File: src/rtl/reg_pipe_pkg.sv
`default_nettype none
// ============================================================================
// Module   : reg_pipe_pkg
// Brief    : Shared constants and helpers for the reg_pipe_vr elastic pipeline.
// Revision : 1.0 - initial release
// ============================================================================
package reg_pipe_pkg;

  localparam logic RESET_ACTIVE = 1'b0;

  // Widest payload the parity helper accepts; callers zero-extend into it.
  localparam int PAR_MAX_W = 1024;

  function automatic int cnt_w(input int depth);
    return $clog2(depth + 1);
  endfunction

  function automatic logic even_par(input logic [PAR_MAX_W-1:0] bits);
    return ^bits;
  endfunction

endpackage
`default_nettype wire

File: src/rtl/reg_pipe_stage.sv
`default_nettype none
// ============================================================================
// Module   : reg_pipe_stage
// Brief    : One elastic register stage (valid + data, parity bit when
//            REG_PIPE_PARITY_EN is defined).
// Revision : 1.0 - initial release
// ============================================================================
module reg_pipe_stage
  import reg_pipe_pkg::*;
#(
  parameter int WIDTH = 8
) (
  input  logic             clk,
  input  logic             reset_n,
  input  logic             i_load,
  input  logic             i_adv_out,
  input  logic             i_flush,
  input  logic [WIDTH-1:0] i_data,
`ifdef REG_PIPE_PARITY_EN
  input  logic             i_par,
  output logic             o_par,
`endif
  output logic             o_valid,
  output logic [WIDTH-1:0] o_data,
  output logic             o_adv
);

  logic             r_valid;
  logic [WIDTH-1:0] r_data;
`ifdef REG_PIPE_PARITY_EN
  logic             r_par;
`endif

  // i_adv_out means the downstream slot can take a beat this cycle.
  assign o_adv   = r_valid & i_adv_out;
  assign o_valid = r_valid;
  assign o_data  = r_data;
`ifdef REG_PIPE_PARITY_EN
  assign o_par   = r_par;
`endif

  always_ff @(posedge clk) begin
    if (reset_n == RESET_ACTIVE) begin
      r_valid <= 1'b0;
      r_data  <= '0;
`ifdef REG_PIPE_PARITY_EN
      r_par   <= 1'b0;
`endif
    end else begin
      if (i_flush) begin
        r_valid <= 1'b0;
      end else if (i_load) begin
        r_valid <= 1'b1;
      end else if (o_adv) begin
        r_valid <= 1'b0;
      end
      if (i_load) begin
        r_data <= i_data;
`ifdef REG_PIPE_PARITY_EN
        r_par  <= i_par;
`endif
      end
    end
  end

endmodule
`default_nettype wire

File: src/rtl/reg_pipe_vr.sv
`default_nettype none
// ============================================================================
// Module   : reg_pipe_vr
// Brief    : WIDTH x DEPTH elastic register pipeline with valid/ready,
//            bubble collapsing, flush and occupancy count. Optional sticky
//            parity check enabled by REG_PIPE_PARITY_EN.
// Revision : 1.0 - initial release
// ============================================================================
module reg_pipe_vr
  import reg_pipe_pkg::*;
#(
  parameter int WIDTH = 8,
  parameter int DEPTH = 4
) (
  input  logic                      clk,
  input  logic                      reset_n,
  input  logic                      io_in_valid,
  output logic                      io_in_ready,
  input  logic [WIDTH-1:0]          io_in_bits,
  output logic                      io_out_valid,
  input  logic                      io_out_ready,
  output logic [WIDTH-1:0]          io_out_bits,
  input  logic                      io_flush,
`ifdef REG_PIPE_PARITY_EN
  output logic                      io_par_err,
`endif
  output logic [cnt_w(DEPTH)-1:0]   io_count
);

  localparam int c_cnt_w = cnt_w(DEPTH);

  logic [DEPTH-1:0]   w_valid;
  logic [DEPTH-1:0]   w_adv;
  logic [DEPTH-1:0]   w_space;
  logic [WIDTH-1:0]   w_data [DEPTH];
  logic               w_in_fire;
  logic               w_out_fire;
  logic [c_cnt_w-1:0] w_count_nxt;
  logic [c_cnt_w-1:0] r_count;
`ifdef REG_PIPE_PARITY_EN
  logic [DEPTH-1:0]   w_par;
  logic               w_in_par;
  logic               r_par_err;
`endif

  // Ready is combinational from the advance chain: no skid storage.
  assign io_in_ready  = (reset_n != RESET_ACTIVE) & ~io_flush & (~w_valid[0] | w_adv[0]);
  assign w_in_fire    = io_in_valid & io_in_ready;
  assign w_out_fire   = w_adv[DEPTH-1];
  assign io_out_valid = w_valid[DEPTH-1];
  assign io_out_bits  = w_data[DEPTH-1];
  assign io_count     = r_count;
`ifdef REG_PIPE_PARITY_EN
  assign w_in_par     = even_par(PAR_MAX_W'(io_in_bits));
  assign io_par_err   = r_par_err;
`endif

  for (genvar s = 0; s < DEPTH; s++) begin : g_stage
    logic             w_load;
    logic [WIDTH-1:0] w_up_data;
`ifdef REG_PIPE_PARITY_EN
    logic             w_up_par;
`endif

    if (s == 0) begin : g_first
      assign w_load    = w_in_fire;
      assign w_up_data = io_in_bits;
`ifdef REG_PIPE_PARITY_EN
      assign w_up_par  = w_in_par;
`endif
    end else begin : g_rest
      assign w_load    = w_adv[s-1];
      assign w_up_data = w_data[s-1];
`ifdef REG_PIPE_PARITY_EN
      assign w_up_par  = w_par[s-1];
`endif
    end

    // A slot has room if it is empty or is itself draining this cycle.
    if (s == DEPTH - 1) begin : g_last
      assign w_space[s] = io_out_ready;
    end else begin : g_inner
      assign w_space[s] = ~w_valid[s+1] | w_adv[s+1];
    end

    reg_pipe_stage #(
      .WIDTH (WIDTH)
    ) u_stage (
      .clk       (clk),
      .reset_n   (reset_n),
      .i_load    (w_load),
      .i_adv_out (w_space[s]),
      .i_flush   (io_flush),
      .i_data    (w_up_data),
`ifdef REG_PIPE_PARITY_EN
      .i_par     (w_up_par),
      .o_par     (w_par[s]),
`endif
      .o_valid   (w_valid[s]),
      .o_data    (w_data[s]),
      .o_adv     (w_adv[s])
    );
  end

  assign w_count_nxt = r_count + c_cnt_w'(w_in_fire) - c_cnt_w'(w_out_fire);

  always_ff @(posedge clk) begin
    if (reset_n == RESET_ACTIVE || io_flush) begin
      r_count <= '0;
    end else begin
      r_count <= w_count_nxt;
    end
  end

`ifdef REG_PIPE_PARITY_EN
  // Sticky until reset; flush intentionally leaves it alone.
  always_ff @(posedge clk) begin
    if (reset_n == RESET_ACTIVE) begin
      r_par_err <= 1'b0;
    end else if (w_out_fire && (even_par(PAR_MAX_W'(io_out_bits)) != w_par[DEPTH-1])) begin
      r_par_err <= 1'b1;
    end
  end
`endif

endmodule
`default_nettype wire
File: config.mk
export PLATFORM = asap7
export DESIGN_NAME = reg_pipe_vr
export DESIGN_NICKNAME = d
export VERILOG_FILES = /design/src/rtl/reg_pipe_pkg.sv /design/src/rtl/reg_pipe_stage.sv /design/src/rtl/reg_pipe_vr.sv
export SDC_FILE = /design/constraint.sdc
export NUM_CORES = 1
export LEC_CHECK = 0
export ABC_AREA = 0
export BUFFER_PORTS_ARGS = -buffer_cell BUFx2_ASAP7_75t_R
export CORE_ASPECT_RATIO = 0.75
export CORE_UTILIZATION = 61
export CORNER = TC
export CTS_CLUSTER_DIAMETER = 10
export DETAILED_ROUTE_END_ITERATION = 10
export PLACE_DENSITY = 0.93
export SLEW_MARGIN = 25
export SYNTH_ARGS = -nofsm -noshare
export SYNTH_HDL_FRONTEND = slang
export SYNTH_SLANG_ARGS = --single-unit
File: constraint.sdc
# times in ps, capacitances in fF
create_clock -name clk -period 810 [get_ports clk]
set_input_delay 162 -clock clk [delete_from_list [all_inputs] [get_ports clk]]
set_output_delay 162 -clock clk [all_outputs]
set_load 2 [all_outputs]
Yosys cells after proc, flatten, opt, wreduce, memory -nomap -nowiden
Index checks and enable logic that the tools add are counted.

Output and inout bits: 13. Flip-flop bits (word level): 39. Input port bits: 13. Logic and storage cells: 42.

Multiplexer cells: 8. Bitwise logic cells: 17. Reduce and logical (&&, ||, !) cells: 6. Add/sub/neg operators: 2.

Operators with widths (count): $mux 1 (8); $reduce_bool 2->1 (4); $and 1x1->1 (7); $not 1->1 (6); $or 1x1->1 (4); $add 3x1->3 (1); $sub 3x1->3 (1); $reduce_or 2->1 (1); $logic_or 1x1->1 (1).

Longest topological paths before layout
Gate-level depths: netlist of the first run.

Depth in word-level cells: 12. Mapped depth: 9.

Cells and area by module
A second synthesis of the first run with hierarchy kept.

Cells, all modules: 227. Area total of the unflattened synthesis: 27.221 µm².

Modules (own cells, without submodules): reg_pipe_stage (area each 5.847 µm², instances 4, cells an instance 48); reg_pipe_vr (area each 3.835 µm², instances 1, cells an instance 35).

Worst setup path before layout of the first run
Ideal clock, no wire load.

Path type: input-to-reg. Start point: input io_out_ready. End point: register r_count[2], in the netlist io_count[2]. Stages on the path: 9. Path buffers: 1. Setup slack: 360.1 ps. Data arrival time: 433.2 ps. Data required time: 793.3 ps. Cells stage by stage: OR5x2 > NAND2x1 > OA211x2 > BUFx2 > OAI21x1 > FAx1 > XNOR2x2 > XNOR2x2 > AND2x2.

Word-level cells in the longest chain between the ends: 12.

Ends and longest elaborated chain: from (decl) (line reg_pipe_vr.sv:21) `input logic io_out_ready,`; $and 1x1->1 * (line reg_pipe_stage.sv:35) `assign o_adv = r_valid & i_adv_out;`; $or 1x1->1 (line reg_pipe_vr.sv:83) `assign w_space[s] = ~w_valid[s+1] | w_adv[s+1];`; $and 1x1->1 (line reg_pipe_stage.sv:35); $or 1x1->1 (line reg_pipe_vr.sv:83); $and 1x1->1 (line reg_pipe_stage.sv:35); $or 1x1->1 (line reg_pipe_vr.sv:83); $and 1x1->1 (line reg_pipe_stage.sv:35); $or 1x1->1 (line reg_pipe_vr.sv:47) `assign io_in_ready = (reset_n != RESET_ACTIVE) & ~io_flush & (~w_valid[0] | w_adv[0]);`; $and 1x1->1 (line reg_pipe_vr.sv:47); $and 1x1->1 (line reg_pipe_vr.sv:48) `assign w_in_fire = io_in_valid & io_in_ready;`; $add 3x1->3 (line reg_pipe_vr.sv:105) `assign w_count_nxt = r_count + c_cnt_w'(w_in_fire) - c_cnt_w'(w_out_fire);`; $sub 3x1->3 * (line reg_pipe_vr.sv:105); to (signal assigned) (line reg_pipe_vr.sv:111) `r_count <= w_count_nxt;`; to (decl) (line reg_pipe_vr.sv:39) `logic [c_cnt_w-1:0] r_count;`.

Every way passes the cells marked *; elsewhere a longest branch is shown, timed or not. A chain may end at the register's enable or synchronous reset.

Worst setup path after layout of the first run
Start point: input io_out_ready. End point: output io_in_ready.

Word-level cells in the longest chain between the ends: 9.

Ends and longest elaborated chain: $and 1x1->1 (line reg_pipe_stage.sv:35); $or 1x1->1 (line reg_pipe_vr.sv:83); $and 1x1->1 (line reg_pipe_stage.sv:35); $or 1x1->1 (line reg_pipe_vr.sv:83); $and 1x1->1 (line reg_pipe_stage.sv:35); $or 1x1->1 (line reg_pipe_vr.sv:83); $and 1x1->1 (line reg_pipe_stage.sv:35); $or 1x1->1 (line reg_pipe_vr.sv:47); $and 1x1->1 (line reg_pipe_vr.sv:47); to (decl) (line reg_pipe_vr.sv:18) `output logic io_in_ready,`.

Every way passes these cells.

==> results of run 1 <==
## routing by layer
metal / vias to the layer above / routed length [um]
M5: 0 / 10
M1: 610 / -
M3: 68 / 148
M7: - / 0
M4: 12 / 25
M6: 0 / 0
M2: 728 / 134
## cell type report
cell class	count	share of cell area, %
repair buffers	25	6.944
multi-input cells	93	38.33
well taps	38	4.222
inverters	33	5.500
flip-flops and latches	39	43.33
clock buffers	6	1.667
## logic make-up (layout without fill, tap and decap cells)
logic type / Yosys count / count (layout) / share of synthesized area, %
and+or+nand+nor: 47 / 47 / 18.95
DFF: 39 / 39 / 48.30
AOI/OAI and AO/OA: 43 / 43 / 21.55
buffers and inverters: 41 / 64 / 8.978
xor gates and xnor gates: 2 / 2 / 1.362
adders and majority gates: 1 / 1 / 0.8669
## placed cells by master (no fill, tap or decap), drive strengths merged
| cell | synthesis | routed |
|---|---|---|
| AOI211 | 1 | 1 |
| OR3 | 2 | 2 |
| AO21 | 1 | 1 |
| AND2 | 3 | 3 |
| OA211 | 33 | 33 |
| INV | 33 | 33 |
| OA21 | 1 | 1 |
| DFFHQN | 39 | 39 |
| AOI21 | 4 | 4 |
| AND3 | 2 | 2 |
| OR4 | 1 | 1 |
| AO221 | 1 | 1 |
| NOR2 | 1 | 1 |
| OAI21 | 2 | 2 |
| FA | 1 | 1 |
| BUF | 8 | 31 |
| NAND2 | 35 | 35 |
| XNOR2 | 2 | 2 |
| OR5 | 1 | 1 |
| NAND3 | 2 | 2 |
## worst max-delay path by stage
stage | from | end | slack (ps)
global placement | io_out_ready | io_in_ready | 345
CTS | io_out_ready | io_in_ready | 342
global route | io_out_ready | io_in_ready | 340
floorplan | io_out_ready | io_count[2] | 360
detailed placement | io_out_ready | io_count[2] | 337
finish | io_out_ready | io_in_ready | 342
## critical path: stages
cell	delay (ps)
BUFx2	24
OR5x2	72
AND3x1	25
BUFx2	22
## registers in the layout, indices dropped and copies added (netlist names)
| name | count |
|---|---|
| g_stage.u_stage.o_data | 32 |
| g_stage.u_stage.o_valid | 4 |
| io_count | 3 |
## power by group through the flow
| stage | Combinational (mW) | Sequential (mW) | Clock [mW] |
|---|---|---|---|
| 2_1_floorplan | 0.00679 | 0.0628 | 0 |
| 3_3_place_gp | 0.00828 | 0.0629 | 0 |
| 3_5_place_dp | 0.00853 | 0.0629 | 0 |
| 4_1_cts | 0.00856 | 0.0604 | 0.0237 |
| 5_1_grt | 0.00903 | 0.0605 | 0.0255 |
| 6_report | 0.00853 | 0.0604 | 0.0234 |
## per-stage QoR
stage,area (um^2),util (%),total power [mW],worst slack [ps]
floorplan,23.55,-,0.06956,360.1
global placement,25.81,70.57,0.07116,344.9
detailed placement,25.81,70.57,0.07144,337.2
CTS,26.24,71.77,0.09275,342.2
global route,26.24,71.77,0.09509,340.1
finish,26.24,71.77,0.09236,341.7
==> results.toml, run 1 <==
[clocking]
clk_pin_slew_ps = 29
htree_levels = 2
cts_resized = 0
cts-root-buf = "BUFx2"
clock_latency_ps = 51
clkSinkCount = 39
cts_tree = "built"
numCtsBuffers = 5
cts_buffer_depth = 2
post-cts-setup-buffer-count = 0
cts_hold_buf = 0

[yosys]
synth.lib_cells_used.distinct = 23
mappedNetlistArea_um2 = 23.55
yosysMostFrequentCell = "DFFHQNx1"
synthCells = 173
synth.ff_latch_count = 39
synth_top_area_share_pct = 48.30
async_flop_share_pct = 0
ys_top_cells_by_count = "39 x DFFHQNx1, 35 x NAND2x1, 33 x INVx1, 33 x OA211x2, 6 x BUFx2"
seq_area_frac_synth_pct = 48.30
syn_nets = 187
ys_warn_count = 1
avgSynthCellArea_um2 = 0.1361
synthTopCellsByArea = "DFFHQNx1 48%, OA211x2 16%, NAND2x1 13%, INVx1 6.1%, AOI21x1 2.0%"
synth_largest_area_cell = "DFFHQNx1"
synth-main-ff-cell = "DFFHQNx1"

[global_route]
grt_use_m4_pct = 3.837
grt_util_m2_pct = 14.26
grt_use_total_pct = 6.654
grt_pass1_wl_um = 562
grt_max_degree = 37
m3_usage_pct = 12.49
grt_pass1_vias = 1305
grt_remaining_overflow = 0
top_usage_layer = "M2"

[drt]
remaining_drc_errors = 0
drtIter0Drc = 45
drtPass1Iterations = 3
ant_nets = 0
vias = 1418
finalWirelength_um = 318
viasPerCell = 6.060
wire_per_inst_um = 1.359

[worst_hold_path]
min-delay-start = "g_stage[0].u_stage.o_valid"
min_to = "g_stage[1].u_stage.o_valid"
hold_class = "flip-flop to flip-flop"
hold_depth = 1

[timing]
setup_viol = 0
fmax_mhz = 2136
finClkSkew_ps = 3.496
setup_tns_ps = 0
tightest_slew_ps = 130.7
period_needed_ps = 468.3
hold_violations = 0
fin_crit_sh_pct = 57.81
whs_ps = 56.34
rsz0062_at_grt = "no"
slew_headroom_pct = 59.16
drv_slew = 0

[pwr]
p_comb_share_pct = 9.2
p_int_mw = 0.07066
switching_share_pct = 23.47
irDropWorstVdd_uv = 906.2
p_per_area_nw_per_um2 = 3519
cellLeakagePower_nw = 23.35
clock_power_share_pct = 25.3
seqPwrFrac_pct = 65.4
power.switching_mw = 0.02168

[cells_and_area]
multi_input_area_um2 = 10.06
antennaDiodeCount = 0
final-instance-count-excl-fill = 234
fin_nets = 211
drive_gt1_share_pct = 37.76
regArea_um2 = 11.37
area_delta_synth_final_pct = 11.45
final.fill_count = 187

[setup_path]
r2r-end = "io_count[2]"
required_ps = 648
r2r-start = "g_stage[2].u_stage.o_valid"
cp.arrival_ps = 306
ff2ff_setup_slack_ps = 460
cp_max_fo = 8
rr_worst_depth = 8
critPathKind = "primary input to output port"
crit_path_end_kind = "output port"
startpoint_type = "primary input"

[floorplan]
initial_core_util_pct = 64.39
fp-row-count = 19
core_um2 = 36.57
die_width_um = 9.174
dieArea_um2 = 67.71
io-pin-count = 26
fp.dieH_um = 7.381

[run_status]
status = "finished clean"

[placed_design]
finalWeightedCongestion = 0.4914
dp_hpwl_um = 250.2
dp.cells = 228
io_buffers = 25

[flow_run]
maxCapViolations = 0
No activity file was read; power rests on OpenSTA's default activity.
==> run 2, diff against run 1 <==
--- a/config.mk
+++ b/config.mk
@@ -8,11 +8,11 @@
 export ABC_AREA = 0
 export BUFFER_PORTS_ARGS = -buffer_cell BUFx2_ASAP7_75t_R
 export CORE_ASPECT_RATIO = 0.75
-export CORE_UTILIZATION = 61
+export CORE_UTILIZATION = 56
 export CORNER = TC
 export CTS_CLUSTER_DIAMETER = 10
 export DETAILED_ROUTE_END_ITERATION = 10
-export PLACE_DENSITY = 0.93
+export PLACE_DENSITY = 0.88
 export SLEW_MARGIN = 25
 export SYNTH_ARGS = -nofsm -noshare
 export SYNTH_HDL_FRONTEND = slang
==> constraint.sdc (replaced) <==
# times in ps, capacitances in fF
create_clock -name clk -period 440 [get_ports clk]
set_input_delay 88 -clock clk [delete_from_list [all_inputs] [get_ports clk]]
set_output_delay 88 -clock clk [all_outputs]
set_load 2 [all_outputs]
==> results.toml, run 2 (synthesis results as in run 1) <==
[run_status]
status = "finished clean"

[pwr]
p_comb_share_pct = 9.4
power.switching_mw = 0.04023
cellLeakagePower_nw = 23.45
p_per_area_nw_per_um2 = 6461
p_int_mw = 0.1303
clock_power_share_pct = 25.4
p_total_mw = 0.1705
switching_share_pct = 23.59
seqPwrFrac_pct = 65.2
irDropWorstVdd_uv = 1606

[setup_path]
critPathKind = "flip-flop to flip-flop"
r2r-start = "g_stage[2].u_stage.o_valid"
required_ps = 480
worst_path_dominant_cell_family = "simple AND/OR/NAND/NOR gates"
r2r-end = "io_count[2]"
startpoint_type = "flip-flop"
ff2ff_setup_slack_ps = 86
cp.depth = 8
rr_worst_depth = 8
slowest_stage = "OR5x2"
path_cells = "OR5x2 > NAND2x1 > OA211x2 > OAI21x1 > FAx1 > XNOR2x2 > XNOR2x2 > AND2x2"
slowest_delay_ps = 73
crit_path_end_kind = "flip-flop"
cpMostUsedCell = "XNOR2x2"
cp_num_buf_inv = 0
cp_max_fo = 5
cp.arrival_ps = 394

[drt]
vias = 1424
drtIter0Drc = 26
finalWirelength_um = 313
ant_nets = 0
viasPerCell = 6.008
wire_per_inst_um = 1.321
remaining_drc_errors = 0
drtPass1Iterations = 3

[global_route]
grt_pass1_wl_um = 540
grt_use_total_pct = 5.784
grt_pass1_vias = 1347
grt_max_degree = 36
grt_remaining_overflow = 0

[floorplan]
fp-row-count = 20
die_width_um = 9.487
fp.dieH_um = 7.615
initial_core_util_pct = 58.51
dieArea_um2 = 72.24
core_um2 = 40.24
io-pin-count = 26

[timing]
hold_violations = 0
drv_slew = 0
rsz0062_at_grt = "no"
fin_ws_ps = 85.55
tightest_slew_ps = 129.9
period_needed_ps = 354.5
slew_headroom_pct = 59.42
finClkSkew_ps = 4.340
fmax_mhz = 2821
setup_viol = 0
setup_tns_ps = 0
fin_crit_sh_pct = 80.56
whs_ps = 56.76

[clocking]
post-cts-setup-buffer-count = 0
cts-root-buf = "BUFx2"
clock_latency_ps = 51
clk_pin_slew_ps = 31
clkSinkCount = 39
htree_levels = 2
cts_tree = "built"
cts_buffer_depth = 2
cts_resized = 0
numCtsBuffers = 5
cts_hold_buf = 0

[worst_hold_path]
hold_class = "flip-flop to flip-flop"
min_to = "g_stage[1].u_stage.o_valid"
hold_depth = 1
min-delay-start = "g_stage[0].u_stage.o_valid"

[placed_design]
pre_cts_ws_ps = 40.26
dp_hpwl_um = 238.8
placedInstanceArea_um2 = 25.95
dp.cells = 231
io_buffers = 25
finalWeightedCongestion = 0.4919

[cells_and_area]
regArea_um2 = 11.37
final_cell_mix = "39 x DFFHQNx1, 35 x NAND2x1, 33 x INVx1, 33 x OA211x2, 31 x BUFx2"
multi_input_area_um2 = 10.06
final_common_cell = "DFFHQNx1"
fin_nets = 212
final-instance-count-excl-fill = 237
final.fill_count = 200
final_cell_area_um2 = 26.39
antennaDiodeCount = 0
final_util_pct = 65.58
largest_reg_flops = 32
drive_gt1_share_pct = 38.07
area_delta_synth_final_pct = 12.07

[flow_run]
maxCapViolations = 0
==> run 2: changes by cell type in the layout (fill, tap and decap cells not counted) <==
cell	previous run	this run
BUFx3	0	1
==> run 2: worst max path at each step <==
stage                               startpoint     endpoint  slack (ps)
finish              g_stage[2].u_stage.o_valid  io_count[2]          86
global route        g_stage[2].u_stage.o_valid  io_count[2]          77
CTS                 g_stage[2].u_stage.o_valid  io_count[2]          88
detailed placement                io_out_ready  io_count[2]          40
global placement                  io_out_ready  io_count[2]          49
floorplan                         io_out_ready  io_count[2]          64
==> run 2: cell type report <==
| cell class | instances | area share, % |
|---|---|---|
| clock buffer | 6 | 1.657 |
| timing repair buffer | 26 | 7.238 |
| sequential | 39 | 43.09 |
| inverter | 33 | 5.470 |
| multi-input combinational | 93 | 38.12 |
| tap | 40 | 4.420 |
==> run 2: power groups by stage <==
stage	logic (mW)	registers [mW]	clock network (mW)
floorplan	0.0125	0.116	0
global placement	0.0155	0.116	0
detailed placement	0.0160	0.116	0
CTS	0.0160	0.111	0.0439
global route	0.0169	0.111	0.0466
finish	0.0160	0.111	0.0433
==> run 2: per-layer routing <==
layer,up-vias,wire length (um),global-route usage [%]
M1,612,-,-
M4,14,39,3.767
M7,-,0,0
M2,728,132,12.93
M5,0,10,2.151
M3,70,130,9.903
M6,0,0,0
